[src/rtl/wb_stage_if.sv]
// ============================================================================
//  Module      : wb_stage_if
//  Description : Upstream, data-memory response and register-file write
//                signals of the writeback stage.
//  Revision    : 1.0  initial release
// ============================================================================
`default_nettype none

interface wb_stage_if;
    logic        in_valid;
    logic        in_ready;
    logic [4:0]  in_rd;
    logic        in_reg_we;
    logic        in_is_load;
    logic [2:0]  in_funct3;
    logic [31:0] in_result;
    logic        mem_rvalid;
    logic [31:0] mem_rdata;
    logic        rf_we;
    logic [4:0]  rf_wa;
    logic [31:0] rf_wdata;

    // Stage side: consumes upstream and memory, drives the register file.
    modport slave (
        input  in_valid, in_rd, in_reg_we, in_is_load, in_funct3, in_result,
        input  mem_rvalid, mem_rdata,
        output in_ready, rf_we, rf_wa, rf_wdata
    );

    modport master (
        output in_valid, in_rd, in_reg_we, in_is_load, in_funct3, in_result,
        output mem_rvalid, mem_rdata,
        input  in_ready, rf_we, rf_wa, rf_wdata
    );
endinterface

`default_nettype wire

[src/rtl/wb_stage.sv]
// ============================================================================
//  Module      : wb_stage
//  Description : RV32I writeback stage: load alignment/extension, register-file
//                write port and retired-instruction counter.
//  Revision    : 1.0  initial release
// ============================================================================
`default_nettype none

module wb_stage #(
    parameter int CNT_W = 32
) (
    input  wire logic             clk,
    input  wire logic             reset,
    wb_stage_if.slave             bus,
    output logic                  retire_o,
    output logic                  load_err_o,
    output logic                  busy_o,
    output logic [CNT_W-1:0]      instret_o
);

    typedef enum logic [1:0] {
        S_IDLE      = 2'd0,
        S_WRITE     = 2'd1,
        S_LOAD_WAIT = 2'd2
    } state_e;

    state_e state_q, state_d;

    logic             accept;
    logic             ld_done;
    logic             ld_err_new;
    logic [31:0]      ld_ext;
    logic [31:0]      byte_shift;
    logic [7:0]       ld_byte;
    logic [15:0]      ld_half;

    // Pending-load context
    logic [4:0]       ld_rd_q;
    logic             ld_reg_we_q;
    logic [2:0]       ld_funct3_q;
    logic [1:0]       ld_off_q;
    logic             ld_err_q;

    // Writeback registers; rf_wa/rf_wdata keep their value outside WRITE
    logic             we_q;
    logic             err_q;
    logic [4:0]       wa_q;
    logic [31:0]      wdata_q;
    logic [CNT_W-1:0] instret_q;

    always_ff @(posedge clk) begin
        if (reset) begin
            state_q <= S_IDLE;
        end else begin
            state_q <= state_d;
        end
    end

    always_comb begin
        state_d      = state_q;
        bus.in_ready = (state_q != S_LOAD_WAIT);
        accept       = bus.in_valid && bus.in_ready;
        ld_done      = (state_q == S_LOAD_WAIT) && bus.mem_rvalid;
        retire_o     = (state_q == S_WRITE);
        load_err_o   = (state_q == S_WRITE) && err_q;
        bus.rf_we    = (state_q == S_WRITE) && we_q;
        busy_o       = (state_q != S_IDLE);
        case (state_q)
            S_IDLE, S_WRITE: begin
                if (accept) begin
                    state_d = bus.in_is_load ? S_LOAD_WAIT : S_WRITE;
                end else begin
                    state_d = S_IDLE;
                end
            end
            S_LOAD_WAIT: begin
                if (bus.mem_rvalid) begin
                    state_d = S_WRITE;
                end
            end
            default: state_d = S_IDLE;
        endcase
    end

    // Misalignment and illegal funct3 are judged at accept; the load still waits.
    always_comb begin
        ld_err_new = 1'b0;
        case (bus.in_funct3)
            3'b000, 3'b100: ld_err_new = 1'b0;
            3'b001, 3'b101: ld_err_new = bus.in_result[0];
            3'b010:         ld_err_new = (bus.in_result[1:0] != 2'b00);
            default:        ld_err_new = 1'b1;
        endcase
    end

    always_comb begin
        byte_shift = bus.mem_rdata >> {ld_off_q, 3'b000};
        ld_byte    = byte_shift[7:0];
        ld_half    = ld_off_q[1] ? bus.mem_rdata[31:16] : bus.mem_rdata[15:0];
        ld_ext     = 32'd0;
        case (ld_funct3_q)
            3'b000:  ld_ext = {{24{ld_byte[7]}}, ld_byte};
            3'b001:  ld_ext = {{16{ld_half[15]}}, ld_half};
            3'b010:  ld_ext = bus.mem_rdata;
            3'b100:  ld_ext = {24'd0, ld_byte};
            3'b101:  ld_ext = {16'd0, ld_half};
            default: ld_ext = 32'd0;
        endcase
    end

    always_ff @(posedge clk) begin
        if (reset) begin
            ld_rd_q     <= 5'd0;
            ld_reg_we_q <= 1'b0;
            ld_funct3_q <= 3'd0;
            ld_off_q    <= 2'd0;
            ld_err_q    <= 1'b0;
            we_q        <= 1'b0;
            err_q       <= 1'b0;
            wa_q        <= 5'd0;
            wdata_q     <= 32'd0;
        end else if (accept && bus.in_is_load) begin
            ld_rd_q     <= bus.in_rd;
            ld_reg_we_q <= bus.in_reg_we;
            ld_funct3_q <= bus.in_funct3;
            ld_off_q    <= bus.in_result[1:0];
            ld_err_q    <= ld_err_new;
        end else if (accept) begin
            we_q        <= bus.in_reg_we && (bus.in_rd != 5'd0);
            err_q       <= 1'b0;
            wa_q        <= bus.in_rd;
            wdata_q     <= bus.in_result;
        end else if (ld_done) begin
            we_q        <= ld_reg_we_q && (ld_rd_q != 5'd0) && !ld_err_q;
            err_q       <= ld_err_q;
            wa_q        <= ld_rd_q;
            wdata_q     <= ld_err_q ? 32'd0 : ld_ext;
        end
    end

    always_ff @(posedge clk) begin
        if (reset) begin
            instret_q <= '0;
        end else if (state_q == S_WRITE) begin
            instret_q <= instret_q + 1'b1;
        end
    end

    assign bus.rf_wa    = wa_q;
    assign bus.rf_wdata = wdata_q;
    assign instret_o    = instret_q;

endmodule

`default_nettype wire

[src/flat_wrapper.sv]
// flat-port wrapper written by rule: the top's interface ports become plain ports
module wb_stage_flat 
#(
    parameter int CNT_W = 32
)
  (clk, reset, retire_o, load_err_o, busy_o, instret_o, bus_in_valid, bus_in_rd, bus_in_reg_we, bus_in_is_load, bus_in_funct3, bus_in_result, bus_mem_rvalid, bus_mem_rdata, bus_in_ready, bus_rf_we, bus_rf_wa, bus_rf_wdata);
  wb_stage_if bus_i ();
  input  wire logic clk;
  input  wire logic reset;
  output logic retire_o;
  output logic load_err_o;
  output logic busy_o;
  output logic [CNT_W-1:0] instret_o;
  input wire logic [$bits(bus_i.in_valid)-1:0] bus_in_valid;
  input wire logic [$bits(bus_i.in_rd)-1:0] bus_in_rd;
  input wire logic [$bits(bus_i.in_reg_we)-1:0] bus_in_reg_we;
  input wire logic [$bits(bus_i.in_is_load)-1:0] bus_in_is_load;
  input wire logic [$bits(bus_i.in_funct3)-1:0] bus_in_funct3;
  input wire logic [$bits(bus_i.in_result)-1:0] bus_in_result;
  input wire logic [$bits(bus_i.mem_rvalid)-1:0] bus_mem_rvalid;
  input wire logic [$bits(bus_i.mem_rdata)-1:0] bus_mem_rdata;
  output wire logic [$bits(bus_i.in_ready)-1:0] bus_in_ready;
  output wire logic [$bits(bus_i.rf_we)-1:0] bus_rf_we;
  output wire logic [$bits(bus_i.rf_wa)-1:0] bus_rf_wa;
  output wire logic [$bits(bus_i.rf_wdata)-1:0] bus_rf_wdata;
  assign bus_i.in_valid = bus_in_valid;
  assign bus_i.in_rd = bus_in_rd;
  assign bus_i.in_reg_we = bus_in_reg_we;
  assign bus_i.in_is_load = bus_in_is_load;
  assign bus_i.in_funct3 = bus_in_funct3;
  assign bus_i.in_result = bus_in_result;
  assign bus_i.mem_rvalid = bus_mem_rvalid;
  assign bus_i.mem_rdata = bus_mem_rdata;
  assign bus_in_ready = bus_i.in_ready;
  assign bus_rf_we = bus_i.rf_we;
  assign bus_rf_wa = bus_i.rf_wa;
  assign bus_rf_wdata = bus_i.rf_wdata;
  wb_stage #(.CNT_W(CNT_W)) u_core (.clk(clk), .reset(reset), .bus(bus_i), .retire_o(retire_o), .load_err_o(load_err_o), .busy_o(busy_o), .instret_o(instret_o));
endmodule
[config.mk]
export PLATFORM = ihp-sg13g2
export DESIGN_NAME = wb_stage_flat
export DESIGN_NICKNAME = d
export VERILOG_FILES = /design/src/rtl/wb_stage_if.sv /design/src/rtl/wb_stage.sv /design/src/flat_wrapper.sv
export SDC_FILE = /design/constraint.sdc
export NUM_CORES = 1
export LEC_CHECK = 0
export BUFFER_PORTS_ARGS = -buffer_cell sg13g2_buf_2
export CORE_MARGIN = 20
export CORE_UTILIZATION = 54
export CTS_CLUSTER_DIAMETER = 200
export DETAILED_ROUTE_END_ITERATION = 8
export PLACE_DENSITY = 0.83
export SETUP_SLACK_MARGIN = 0.02
export SYNTH_ARGS = -nofsm -noshare
export SYNTH_HDL_FRONTEND = slang
export SYNTH_SLANG_ARGS = --single-unit
[constraint.sdc]
create_clock -name clk -period 1.5 [get_ports clk]
set_input_delay 0.075 -clock clk [delete_from_list [all_inputs] [get_ports clk]]
set_output_delay 0.075 -clock clk [all_outputs]
set_load 0.05 [all_outputs]
[ihp-sg13g2_excerpts/config.mk]
# From ihp-sg13g2/config.mk (excerpt)
# The design's config.mk overrides what is set with ?=.
export DONT_USE_CELLS += \
sg13g2_lgcp_1 \
sg13g2_sighold \
sg13g2_slgcp_1 \
sg13g2_dfrbp_2
export CORE_MARGIN ?= 17.5
export PLACE_DENSITY ?= 0.65
export MIN_ROUTING_LAYER    ?= Metal2
export MAX_ROUTING_LAYER    ?= Metal5
[ihp-sg13g2_excerpts/tech.lef]
# From ihp-sg13g2/lef/sg13g2_tech.lef (excerpt)
LAYER Metal1
  TYPE ROUTING ;
  DIRECTION HORIZONTAL ;
  PITCH 0.42 ;
  WIDTH 0.16 ;
END Metal1
LAYER Metal2
  TYPE ROUTING ;
  DIRECTION VERTICAL ;
  PITCH 0.48 ;
  WIDTH 0.20 ;
END Metal2
LAYER Metal3
  TYPE ROUTING ;
  DIRECTION HORIZONTAL ;
  PITCH 0.42 ;
  WIDTH 0.20 ;
END Metal3
LAYER Metal4
  TYPE ROUTING ;
  DIRECTION VERTICAL ;
  PITCH 0.48 ;
  WIDTH 0.20 ;
END Metal4
LAYER Metal5
  TYPE ROUTING ;
  DIRECTION HORIZONTAL ;
  PITCH 0.42 ;
  WIDTH 0.20 ;
END Metal5
# From ihp-sg13g2/lef/sg13g2_stdcell.lef (excerpt)
SITE CoreSite
  CLASS CORE ;
  SIZE 0.48 BY 3.78 ;
END CoreSite
[ihp-sg13g2_excerpts/setRC.tcl]
# From ihp-sg13g2/setRC.tcl (excerpt)
# kohm/um and pF/um, for estimates until the routed wires are extracted.
set_layer_rc -layer Metal2 -resistance 2.53519E-03 -capacitance 1.69121E-04
set_layer_rc -layer Metal3 -resistance 1.54329E-03 -capacitance 1.82832E-04
set_layer_rc -layer Metal4 -resistance 6.31424E-04 -capacitance 1.66454E-04
set_layer_rc -layer Metal5 -resistance 6.84051E-04 -capacitance 8.57431E-05
set_wire_rc -signal -resistance 2.07259E-03 -capacitance 1.73072E-04
set_wire_rc -clock -resistance 2.48603E-03 -capacitance 1.44812E-04
[ihp-sg13g2_excerpts/cells.lib]
/* Excerpt of the cell library that the flow read, with its values unchanged. It holds, for a
   selection of cell families, the type with the most total area after synthesis of the first run.
   Some cells of the worst setup path after layout of the first run are included. Some of that
   path's arcs have their delay table, in full. Further tables are examples, with their first few
   index points only. Other cells, attributes and tables are omitted. */
/* ihp-sg13g2/lib/sg13g2_stdcell_typ_1p20V_25C.lib */
library (sg13g2_stdcell_typ_1p20V_25C) {
  delay_model : table_lookup;
  capacitive_load_unit (1,pf);
  leakage_power_unit : "1pW";
  time_unit : "1ns";
  voltage_unit : "1V";
  nom_temperature : 25;
  nom_voltage : 1.2;
  operating_conditions (sg13g2_stdcell_typ_1p20V_25C) {
    process : 1;
    temperature : 25;
    voltage : 1.2;
  }
  lu_table_template (TIMING_DELAY_7x7ds1) {
    variable_1 : input_net_transition;
    variable_2 : total_output_net_capacitance;
  }
  power_lut_template (passive_POWER_7x1ds1) {
    variable_1 : input_transition_time;
  }
  cell (sg13g2_a221oi_1) {
    area : 14.5152;
    cell_leakage_power : 157.856;
    pin (Y) {
      direction : "output";
      function : "!((A1*A2)+(B1*B2)+C1)";
      max_capacitance : 0.3;
    }
    pin (A1) {
      direction : "input";
      capacitance : 0.00296655;
    }
    pin (A2) {
      direction : "input";
      capacitance : 0.00300247;
    }
    pin (B1) {
      direction : "input";
      capacitance : 0.00292453;
    }
    pin (B2) {
      direction : "input";
      capacitance : 0.00302059;
    }
    pin (C1) {
      direction : "input";
      capacitance : 0.0028559;
    }
  }
  cell (sg13g2_and2_1) {
    area : 9.072;
    pin (X) {
      direction : "output";
      function : "(A*B)";
      max_capacitance : 0.3;
      timing () {
        related_pin : "B";
        timing_sense : positive_unate;
        timing_type : combinational;
        cell_rise (TIMING_DELAY_7x7ds1) {
          index_1 ("0.0186, 0.0966, 0.174, 0.3294, 0.6408, 1.263, 2.5074");
          index_2 ("0.001, 0.0234, 0.039, 0.0648, 0.108, 0.18, 0.3");
          values ( \
            "0.0708644, 0.139707, 0.183297, 0.254913, 0.374553, 0.573992, 0.906072", \
            "0.101782, 0.171414, 0.21506, 0.286705, 0.406499, 0.60576, 0.938076", \
            "0.12286, 0.19369, 0.237393, 0.309169, 0.428788, 0.628273, 0.960245", \
            "0.153264, 0.226618, 0.270243, 0.341977, 0.461873, 0.661303, 0.993491", \
            "0.194895, 0.275986, 0.319144, 0.390797, 0.510158, 0.709518, 1.04161", \
            "0.249501, 0.343695, 0.388548, 0.460117, 0.57928, 0.778562, 1.11102", \
            "0.321032, 0.436225, 0.485923, 0.559083, 0.679413, 0.879465, 1.2122" \
          );
        }
      }
    }
    pin (A) {
      direction : "input";
      capacitance : 0.00254256;
    }
    pin (B) {
      direction : "input";
      capacitance : 0.00253612;
    }
  }
  cell (sg13g2_dfrbpq_1) {
    area : 48.9888;
    cell_leakage_power : 510.516;
    pin (Q) {
      direction : "output";
      function : "IQ";
      max_capacitance : 0.3;
      timing () {
        related_pin : "CLK";
        timing_sense : non_unate;
        timing_type : rising_edge;
        cell_fall (TIMING_DELAY_7x7ds1) {
          index_1 ("0.0186, 0.0966, 0.174, 0.3294, 0.6408, 1.263, 2.5074");
          index_2 ("0.001, 0.0234, 0.039, 0.0648, 0.108, 0.18, 0.3");
          values ( \
            "0.154285, 0.209118, 0.243731, 0.300859, 0.396453, 0.555453, 0.820278", \
            "0.191894, 0.246853, 0.281603, 0.338701, 0.434144, 0.593605, 0.857955", \
            "0.217177, 0.272107, 0.306819, 0.363899, 0.459339, 0.618299, 0.883161", \
            "0.253708, 0.308658, 0.343414, 0.400468, 0.495945, 0.654813, 0.919667", \
            "0.304544, 0.359502, 0.394272, 0.451322, 0.546755, 0.705678, 0.97054", \
            "0.373717, 0.428682, 0.463415, 0.520528, 0.615938, 0.774976, 1.03977", \
            "0.460282, 0.51517, 0.549932, 0.607023, 0.702482, 0.861511, 1.12629" \
          );
        }
      }
    }
    pin (CLK) {
      direction : "input";
      capacitance : 0.00276968;
      internal_power () {
        rise_power (passive_POWER_7x1ds1) {
          index_1 ("0.0186, 0.0966, 0.174");
          values ( \
            "0.0110468, 0.0106605, 0.0106869" \
          );
        }
      }
    }
    pin (D) {
      direction : "input";
      capacitance : 0.00141962;
    }
    pin (RESET_B) {
      direction : "input";
      capacitance : 0.00508666;
    }
    ff (IQ,IQN) {
      clear : "RESET_B'";
      clocked_on : "CLK";
      next_state : "D";
    }
  }
  cell (sg13g2_nor2_1) {
    area : 7.2576;
    cell_leakage_power : 82.9235;
    pin (Y) {
      direction : "output";
      function : "!(A+B)";
      max_capacitance : 0.3;
    }
    pin (A) {
      direction : "input";
      capacitance : 0.00304068;
    }
    pin (B) {
      direction : "input";
      capacitance : 0.00291906;
    }
  }
}
# == Cells and area after synthesis of the first run, for the excerpt's cell types ==
# synth_cell_usage
lib_cell,count,total_area_um2
dfrbpq_1,85,4164.0
a221oi_1,32,464.5
nor2_1,59,428.2
and2_1,17,154.2
types not in the excerpt (31),369,3644.8
all cells,562,8855.7

# == Worst setup path after layout of the first run, arc by arc ==
# Extracted parasitics: loads include the wires, and delays are computed at the effective capacitance, not at the whole load.
# layout_launch
kind,reg2reg
launch_clock_arrival_ns,0.3341
# layout_path_arcs
lib_cell,arc,edge_in_out,input_wire_delay_ns,input_slew_ns,load_cap_pF,arc_delay_ns,t_out_ns
dfrbpq_1,CLK to Q,rise to fall,0.0000,0.0364,0.0250,0.2212,0.5553
nor2b_2,B_N to Y,fall to fall,0.0002,0.0825,0.0308,0.1394,0.6949
inv_4,A to Y,fall to rise,0.0003,0.0688,0.0169,0.0406,0.7358
and2_1,B to X,rise to rise,0.0001,0.0323,0.0090,0.1010,0.8369
buf_1,A to X,rise to rise,0.0001,0.0486,0.0329,0.1543,0.9913
buf_1,A to X,rise to rise,0.0009,0.1395,0.0198,0.1501,1.1423
buf_2,A to X,rise to rise,0.0004,0.0892,0.0389,0.1484,1.2911
a22oi_1,A2 to Y,rise to fall,0.0006,0.0889,0.0098,0.1155,1.4072
a221oi_1,B2 to Y,fall to rise,0.0001,0.0843,0.0079,0.1934,1.6007
# layout_capture
arrival_ns,1.6008
required_ns,1.6817
slack_ns,0.0809

==> impl_metrics.py, run 1 <==
metrics = {
    "worst_setup_path": {
        "arrival_ns": 1.60,
        "slowest_delay_ns": 0.22,
        "crit_slowest_cell": "dfrbpq_1",
        "cp_common_cell": "buf_1",
        "crit_path_start": "u_core.state_q[1]",
        "worstPathMaxFanout": 8,
        "path_cells": "nor2b_2, inv_4, and2_1, buf_1, buf_1, buf_2, a22oi_1, a221oi_1",
        "timing.rr.start": "u_core.state_q[1]",
        "start_kind": "flip-flop",
        "end_kind": "flip-flop",
        "critPathRequiredTime_ns": 1.68,
        "path_class": "flip-flop to flip-flop",
    },
    "floorplanning": {
        "dieArea_um2": 28200,
        "ios": 152,
        "nWellTaps": 0,
        "die_x_um": 168,
        "initial_core_util_pct": 55.6,
        "coreArea_um2": 15900,
        "rows": 33,
        "die_y_um": 168,
    },
    "final_layout": {
        "antennaDiodeCount": 0,
        "final_common_cell": "buf_2",
        "fillers": 720,
        "area_delta_synth_final_pct": 34.3,
        "layout_common_cells": "158 x buf_2, 85 x dfrbpq_1, 85 x tiehi, 59 x nor2_1, 56 x nand2_1",
        "layout-drive-gt1-share_pct": 21.0,
        "final_nets": 944,
    },
    "placed_design": {
        "gp_congestion": 0.531,
        "dp_slack_ns": 0.0821,
        "io_buffers": 151,
        "dp_hpwl_um": 17500,
    },
    "pwr": {
        "pwr-share-comb_pct": 14.5,
        "total_power_uw": 5490,
        "seqPwrFrac_pct": 59.1,
        "p_clk_share_pct": 26.5,
        "p_int_uw": 4330,
        "p_leak_uw": 0.329,
        "power.switching_uw": 1160,
        "p_sw_share_pct": 21.1,
        "pwr_density_cell_nw_per_um2": 462,
        "ir_worst_vdd_v": 0.0122,
    },
    "route": {
        "drt-initial-drc-count": 296,
        "totalWireLength_um": 22300,
        "final_antenna_net_count": 0,
        "vias": 5096,
        "wire_per_inst_um": 25.5,
        "drc": 0,
        "drt-pass1-iter-count": 5,
        "viasPerCell": 5.82,
    },
    "clocking": {
        "h-tree-depth": 4,
        "clk_latency_ns": 0.34,
        "clk_pin_slew_ns": 0.04,
        "cts-root-buf": "buf_4",
        "cts_buffers": 17,
        "clkSinkCount": 85,
        "cts_tree": "built",
        "cts_max_path_buffers": 2,
    },
    "sta": {
        "skew_ns": 0.00627,
        "setup_ws_ns": 0.0809,
        "max_freq_mhz": 705,
        "hold_violations": 0,
        "worst_pin_slew_ns": 0.321,
        "maxSlewViolCount": 0,
        "grt_setup_unrepaired": "true",
        "fin_crit_ns": 1.42,
        "setup_viol": 0,
        "relSlewSlack_pct": 87.2,
        "period_share_pct": 94.6,
        "drv_fanout": 1,
    },
    "job": {
        "drv_cap": 0,
    },
    "synth": {
        "synth_top_cell_area_share_pct": 47.0,
        "syn_area_um2": 8860,
        "yosys-top-cells-area": "dfrbpq_1 47%, a221oi_1 5.2%, nor2_1 4.8%",
        "netlist_instances": 562,
        "yosysSeqAreaShare_pct": 47.0,
        "ys.flop_type": "dfrbpq_1",
        "avgSynthCellArea_um2": 15.8,
        "synth-seq-cells": 85,
        "yosysWarnings": 1,
        "ys_types": 35,
        "synth_largest_area_cell": "dfrbpq_1",
    },
    "grt": {
        "grt_max_degree": 17,
        "grt_remaining_overflow": 0,
        "antenna_found_initial": 0,
        "track_usage_pct": 10.5,
        "grt_pass1_vias": 5076,
        "grt_first_pass_wirelength_um": 33600,
    },
    "worst_hold_path": {
        "hp-start": "bus_in_result[24]",
        "hp-class": "input port to flip-flop",
    },
    "status": {
        "outcome": "complete, but fails checks",
        "violations": "fanout limit",
    },
}
==> what timing repair did <==
action / in CTS / in global routing
endpoints found under the setup margin: 0 / 11
hold endpoints to repair: 34 / 3
hold buffers: 34 / 3
gates resized for setup: 0 / 4
setup buffers: 0 / 3
==> worst paths after layout <==
check | endpoint | slack (ns) | cells past startpoint
setup / recovery | u_core.bus.rf_wdata[11] | 0.08 | 8
hold / removal | u_core.bus.rf_wdata[24] | 0.009 | 3
setup reg to reg | u_core.bus.rf_wdata[11] | 0.08 | 8
hold reg to reg | u_core.ld_funct3_q[2] | 0.30 | 2
==> cell type report <==
cell class	count	area [um2]	share of cell area, %
multi-input cells	395	4030	33.9
clock inverters	11	59.9	0.504
clock buffers	17	392	3.30
flip-flops and latches	85	4160	35.0
repair buffers	251	2450	20.6
inverters	31	174	1.46
tie cells	85	617	5.19
==> metal layers <==
layer / wire length (um) / up-vias / global-route usage (%)
Metal5: 127 / - / 0.237
Metal4: 1440 / 14 / 0.614
Metal3: 8510 / 226 / 13.8
Metal2: 12200 / 2297 / 29.4
Metal1: - / 2559 / -
==> cells in the mapped netlist, types with 7 or more instances <==
| library cell | count |
|---|---|
| a21oi_1 | 28 |
| a221oi_1 | 32 |
| inv_1 | 30 |
| nand4_1 | 14 |
| nand3b_1 | 11 |
| nor2_1 | 59 |
| a21o_1 | 8 |
| nor3_1 | 24 |
| nand3_1 | 29 |
| nand2_1 | 56 |
| mux2_1 | 15 |
| xor2_1 | 16 |
| and2_1 | 17 |
| or3_1 | 7 |
| buf_2 | 17 |
| nor2b_1 | 15 |
| a22oi_1 | 10 |
| dfrbpq_1 | 85 |
| buf_1 | 26 |
| o21ai_1 | 25 |
==> power groups by stage <==
stage                     clock [uW]  sequential [uW]  combinational (uW)
after floorplan                    0             3410                 347
after global routing            1580             3250                 856
after global placement             0             3270                 703
after CTS                       1480             3240                 774
after detailed placement           0             3280                 716
final                           1450             3240                 794
==> critical path, delay by kind of cell, from the launching register on <==
family / cells / cell delay, ns
AO/OA/AOI/OAI: 2 / 0.31
AND/OR/NAND/NOR: 2 / 0.24
flip-flops: 1 / 0.22
buffers and inverters: 4 / 0.49
==> sequential cells by signal, indices dropped and copies added, names as in the netlist <==
signal / flops
u_core.err_q: 1
u_core.bus.rf_wa: 5
u_core.ld_off_q: 2
u_core.bus.rf_wdata: 32
u_core.state_q: 2
u_core.we_q: 1
u_core.instret_o: 32
u_core.ld_funct3_q: 3
u_core.ld_err_q: 1
u_core.ld_reg_we_q: 1
u_core.ld_rd_q: 5
==> stage by stage <==
| step | hold WS [ns] | instances | util (%) | TNS, ns | cell area [um2] |
|---|---|---|---|---|---|
| after CTS | 0.00369 | 869 | 74.1 | 0 | 11800 |
| final | 0.00871 | 875 | 74.7 | 0 | 11900 |
| after global placement | 0.259 | 807 | 67.8 | 0 | 10800 |
| after global routing | -0.00492 | 875 | 74.7 | -0.000863 | 11900 |
| after detailed placement | 0.262 | 807 | 67.8 | 0 | 10800 |
| after floorplan | 0.181 | 646 | - | 0 | 9470 |
==> kinds of logic after synthesis <==
| logic type | Yosys count | synth area share, % |
|---|---|---|
| multiplexers | 15 | 3.07 |
| other | 1 | 0.0820 |
| flip-flops | 85 | 47.0 |
| buffers and inverters | 81 | 7.40 |
| AO/OA/AOI/OAI | 105 | 13.4 |
| AND/OR/NAND/NOR | 253 | 25.4 |
| XOR/XNOR | 22 | 3.61 |
Note: power is estimated with default switching activity, not from simulation.
==> run 2, diff against run 1 <==
Settings changed: PLACE_DENSITY 0.83 to 0.95, SKIP_CTS_REPAIR_TIMING set to 1.
==> run 2 against run 1 <==
The run ends with hold timing, fanout limit unresolved. Die area stayed put. Non-clock buffer count is 3 lower. Sequential cell count stayed put. Via count is 6.9% higher. Register-to-register slack hardly changed. Clock skew is 0.0010 ns lower. Design area is 0.29% lower. Critical endpoint is now u_core.bus.rf_wdata[27].
==> impl_metrics.py, run 2 (same netlist as run 1, synthesis figures left out) <==
metrics = {
    "final_layout": {
        "layout-drive-gt1-share_pct": 20.9,
        "area_delta_synth_final_pct": 33.9,
        "final_nets": 941,
        "final_common_cell": "buf_2",
        "design_area_um2": 11900,
        "layout_common_cells": "157 x buf_2, 85 x dfrbpq_1, 85 x tiehi, 59 x nor2_1, 56 x nand2_1",
        "antennaDiodeCount": 0,
        "fillers": 658,
    },
    "clocking": {
        "clk_pin_slew_ns": 0.04,
        "cts_max_path_buffers": 2,
        "cts_tree": "built",
        "cts_buffers": 17,
        "clkSinkCount": 85,
        "h-tree-depth": 4,
        "cts-root-buf": "buf_4",
        "clk_latency_ns": 0.34,
    },
    "worst_setup_path": {
        "worstPathMaxFanout": 7,
        "arrival_ns": 1.63,
        "slowest_delay_ns": 0.23,
        "crit_path_start": "u_core.state_q[1]",
        "path_cells": "nor2b_2, inv_4, a21oi_2, and2_1, buf_1, a221oi_1, nor3_1",
        "path_class": "flip-flop to flip-flop",
        "timing.rr.start": "u_core.state_q[1]",
        "end_kind": "flip-flop",
        "crit_slowest_cell": "dfrbpq_1",
        "start_kind": "flip-flop",
        "rrSetupSlack_ns": 0.07,
        "critPathRequiredTime_ns": 1.70,
    },
    "job": {
        "drv_cap": 0,
    },
    "placed_design": {
        "gp_congestion": 0.570,
        "dp_slack_ns": 0.0286,
        "io_buffers": 151,
        "placed_area_um2": 10800,
        "dp_hpwl_um": 17900,
    },
    "floorplanning": {
        "die_y_um": 168,
        "dieArea_um2": 28200,
        "rows": 33,
        "ios": 152,
        "initial_core_util_pct": 55.6,
        "nWellTaps": 0,
        "coreArea_um2": 15900,
        "die_x_um": 168,
    },
    "route": {
        "vias": 5446,
        "totalWireLength_um": 24400,
        "wire_per_inst_um": 27.9,
        "viasPerCell": 6.25,
        "drc": 0,
        "drt-pass1-iter-count": 5,
        "final_antenna_net_count": 0,
        "drt-initial-drc-count": 538,
    },
    "status": {
        "violations": "hold timing, fanout limit",
        "outcome": "complete, but fails checks",
    },
    "sta": {
        "setup_ws_ns": 0.0674,
        "fin_crit_ns": 1.43,
        "relSlewSlack_pct": 86.5,
        "setup_viol": 0,
        "period_share_pct": 95.5,
        "skew_ns": 0.00527,
        "maxSlewViolCount": 0,
        "max_freq_mhz": 698,
        "hold_violations": 2,
        "worst_pin_slew_ns": 0.339,
        "whs_ns": -0.00765,
        "drv_fanout": 1,
    },
    "grt": {
        "grt_pass1_vias": 4916,
        "grt_first_pass_wirelength_um": 33700,
        "grt_max_degree": 17,
        "antenna_found_initial": 0,
        "track_usage_pct": 10.4,
        "grt_remaining_overflow": 0,
    },
    "pwr": {
        "ir_worst_vdd_v": 0.00631,
        "p_leak_uw": 0.342,
        "pwr_density_cell_nw_per_um2": 465,
    },
    "worst_hold_path": {
        "hp-class": "input port to flip-flop",
        "hp-start": "bus_in_result[15]",
    },
}
[run 2: cell type report]
| cell class | count | area [um2] | share of cell area (%) |
|---|---|---|---|
| timing repair buffer | 248 | 2420 | 20.4 |
| multi-input combinational | 395 | 4030 | 34.0 |
| tie | 85 | 617 | 5.20 |
| clock buffer | 17 | 392 | 3.31 |
| sequential | 85 | 4160 | 35.1 |
| clock inverter | 11 | 59.9 | 0.505 |
| inverter | 31 | 174 | 1.47 |
[run 2: where the power goes]
part / switching [uW] / total [uW] / internal [uW]
combinational: 513 / 820 / 307
clock: 627 / 1450 / 827
sequential: 44.3 / 3240 / 3200
[run 2: worst paths after layout]
path,end,depth (start not counted)
setup / recovery,u_core.bus.rf_wdata[27],7
hold / removal,u_core.bus.rf_wdata[15],3
setup reg to reg,u_core.bus.rf_wdata[27],7
hold reg to reg,u_core.err_q,2
[run 2: critical path, delay by kind of cell, from the launching register on]
family,cells,cell delay (ns)
buf+inv,2,0.25
flops,1,0.23
compound gates,2,0.28
simple gates,3,0.53
[run 2: layer usage]
layer | part of all wire [%] | routed length, um | track usage [%] | up-vias
Metal5 | 0.24 | 58 | 0 | -
Metal4 | 11 | 2780 | 1.10 | 18
Metal3 | 38 | 9200 | 14.3 | 406
Metal2 | 51 | 12300 | 28.0 | 2478
Metal1 | - | - | - | 2544
[run 2: metrics by stage]
step | std cells | util, % | power [uW] | hold WS, ns | TNS (ns)
after global placement | 806 | 67.8 | 3960 | 0.233 | 0
after global routing | 872 | 74.4 | 5690 | -0.00123 | -0.0319
after CTS | 834 | 70.7 | 5420 | -0.115 | 0
final | 872 | 74.4 | 5520 | -0.00765 | 0
after detailed placement | 806 | 67.8 | 3990 | 0.237 | 0
after floorplan | 646 | - | 3750 | 0.181 | 0
==> run 3, diff against run 2 <==
Settings changed: CORE_UTILIZATION 54 to 49, MAX_ROUTING_LAYER set to Metal4, PLACE_DENSITY 0.95 to 0.91.
Clock period 1.5 ns to 1.2 ns, I/O delays scaled along.
==> run 3 against run 2 <==
The run ends with fanout limit, setup timing unresolved. Critical path depth increased by 1. Via count increased by 4.8%. Clock skew increased by 0.0045 ns. Largest power group unchanged. Highest routed layer is now Metal4.
==> impl_metrics.py, run 3 (same netlist as run 1, synthesis figures left out) <==
metrics = {
    "final_layout": {
        "multi_input_area_um2": 4160,
        "regArea_um2": 4210,
        "final_common_cell": "buf_2",
        "layout-drive-gt1-share_pct": 29.2,
        "antennaDiodeCount": 0,
        "area_delta_synth_final_pct": 44.7,
        "final_nets": 991,
        "layout_common_cells": "175 x buf_2, 85 x tiehi, 69 x buf_1, 61 x dfrbpq_1, 54 x nor2_1",
        "fillers": 686,
        "design_area_um2": 12800,
        "fin_cells": 925,
    },
    "route": {
        "wire_per_inst_um": 29.1,
        "drc": 0,
        "totalWireLength_um": 26900,
        "drt-pass1-iter-count": 5,
        "final_antenna_net_count": 0,
        "metal4WireLength_um": 2710,
        "dr.max_layer_used": "Metal4",
        "vias": 5708,
        "viasPerCell": 6.17,
        "metal3WireLength_um": 9930,
        "drt-initial-drc-count": 544,
        "wl_metal2_um": 14300,
    },
    "clocking": {
        "clkSinkCount": 85,
        "cts_tree": "built",
        "clk_pin_slew_ns": 0.04,
        "cts-root-buf": "buf_4",
        "cts_buffers": 17,
        "h-tree-depth": 4,
        "clk_latency_ns": 0.34,
        "cts_max_path_buffers": 2,
    },
    "job": {
        "drv_cap": 0,
    },
    "grt": {
        "antenna_found_initial": 0,
        "grt_first_pass_wirelength_um": 34300,
        "grt_remaining_overflow": 0,
        "track_usage_pct": 13.6,
        "grt_max_degree": 17,
        "grt_pass1_vias": 5043,
    },
    "pwr": {
        "p_leak_uw": 0.386,
        "total_power_uw": 7120,
        "pwr_density_cell_nw_per_um2": 555,
        "pwr-share-comb_pct": 16.8,
        "p_int_uw": 5560,
        "p_clk_share_pct": 26.1,
        "p_sw_share_pct": 21.9,
        "seqPwrFrac_pct": 57.1,
        "ir_worst_vdd_v": 0.00810,
        "power.switching_uw": 1560,
    },
    "sta": {
        "setup_viol": 30,
        "relSlewSlack_pct": 87.4,
        "setup_ws_ns": -0.109,
        "period_share_pct": 109,
        "fin_crit_ns": 1.31,
        "skew_ns": 0.00976,
        "drv_fanout": 1,
        "max_freq_mhz": 764,
        "worst_pin_slew_ns": 0.315,
        "grt_setup_unrepaired": "true",
        "hold_violations": 0,
        "maxSlewViolCount": 0,
        "whs_ns": 0.000647,
    },
    "floorplanning": {
        "ios": 152,
        "rows": 34,
        "die_y_um": 174,
        "die_x_um": 174,
        "nWellTaps": 0,
        "initial_core_util_pct": 51.5,
        "dieArea_um2": 30400,
        "coreArea_um2": 17200,
    },
    "status": {
        "violations": "fanout limit, setup timing",
        "outcome": "complete, but fails checks",
    },
    "worst_setup_path": {
        "path_class": "flip-flop to flip-flop",
        "arrival_ns": 1.53,
        "critPathRequiredTime_ns": 1.42,
        "end_kind": "flip-flop",
        "start_kind": "flip-flop",
        "worstPathMaxFanout": 7,
    },
    "placed_design": {
        "placed_area_um2": 11100,
        "gp_congestion": 0.696,
        "dpl.cell_count": 832,
        "io_buffers": 151,
        "dp_hpwl_um": 18700,
    },
    "worst_hold_path": {
        "hp-class": "input port to flip-flop",
    },
}
run 3: cell count changes in the layout (fill, tap and decap cells not counted), sizes merged:
cell	previous run	this run
dlygate4sd3	35	38
buf	230	280
run 3: worst paths after layout:
kind                    startpoint                endpoint  slack, ns  cells past startpoint
max              u_core.state_q[1]    u_core.instret_o[29]      -0.11                      8
min               bus_in_result[8]  u_core.bus.rf_wdata[8]     0.0006                      3
max reg2reg      u_core.state_q[1]    u_core.instret_o[29]      -0.11                      8
min reg2reg  u_core.ld_funct3_q[2]   u_core.ld_funct3_q[2]       0.30                      2
run 3: layer usage:
| layer | track usage [%] | up-vias |
|---|---|---|
| Metal5 | - | - |
| Metal3 | 13.7 | 402 |
| Metal1 | - | 2652 |
| Metal2 | 26.1 | 2654 |
| Metal4 | 1.09 | 0 |
run 3: cell type report:
cell class              count  share of cell area (%)
multi-input cells         395                    32.5
flip-flops and latches     85                    32.8
clock inverters            11                   0.467
inverters                  31                    1.36
tie cells                  85                    4.81
repair buffers            298                    24.8
clock buffers              20                    3.23
run 3: stage by stage:
stage	util [%]	setup TNS, ns	setup WS, ns
finish	74.5	-1.05	-0.109
global route	74.5	-5.09	-0.180
CTS	67.3	-0.884	-0.0830
detailed placement	64.5	-0.220	-0.0380
global placement	64.5	0	0.0143
floorplan	-	-0.216	-0.0604
run 3: critical path, cell delays in order (launching register included):
cell and delay (ns):
dfrbpq_2 0.20, nand3b_1 0.17, nor3_2 0.18, buf_1 0.11, nand4_1 0.09, buf_2 0.13
buf_1 0.10, or4_1 0.16, nand2_1 0.04
run 3: power by group through the flow:
stage	Sequential, uW	Clock (uW)	Combinational [uW]
after floorplan	4260	0	434
after global placement	4090	0	898
after detailed placement	4100	0	929
after CTS	4060	1860	935
after global routing	4070	1970	1260
final	4070	1860	1190
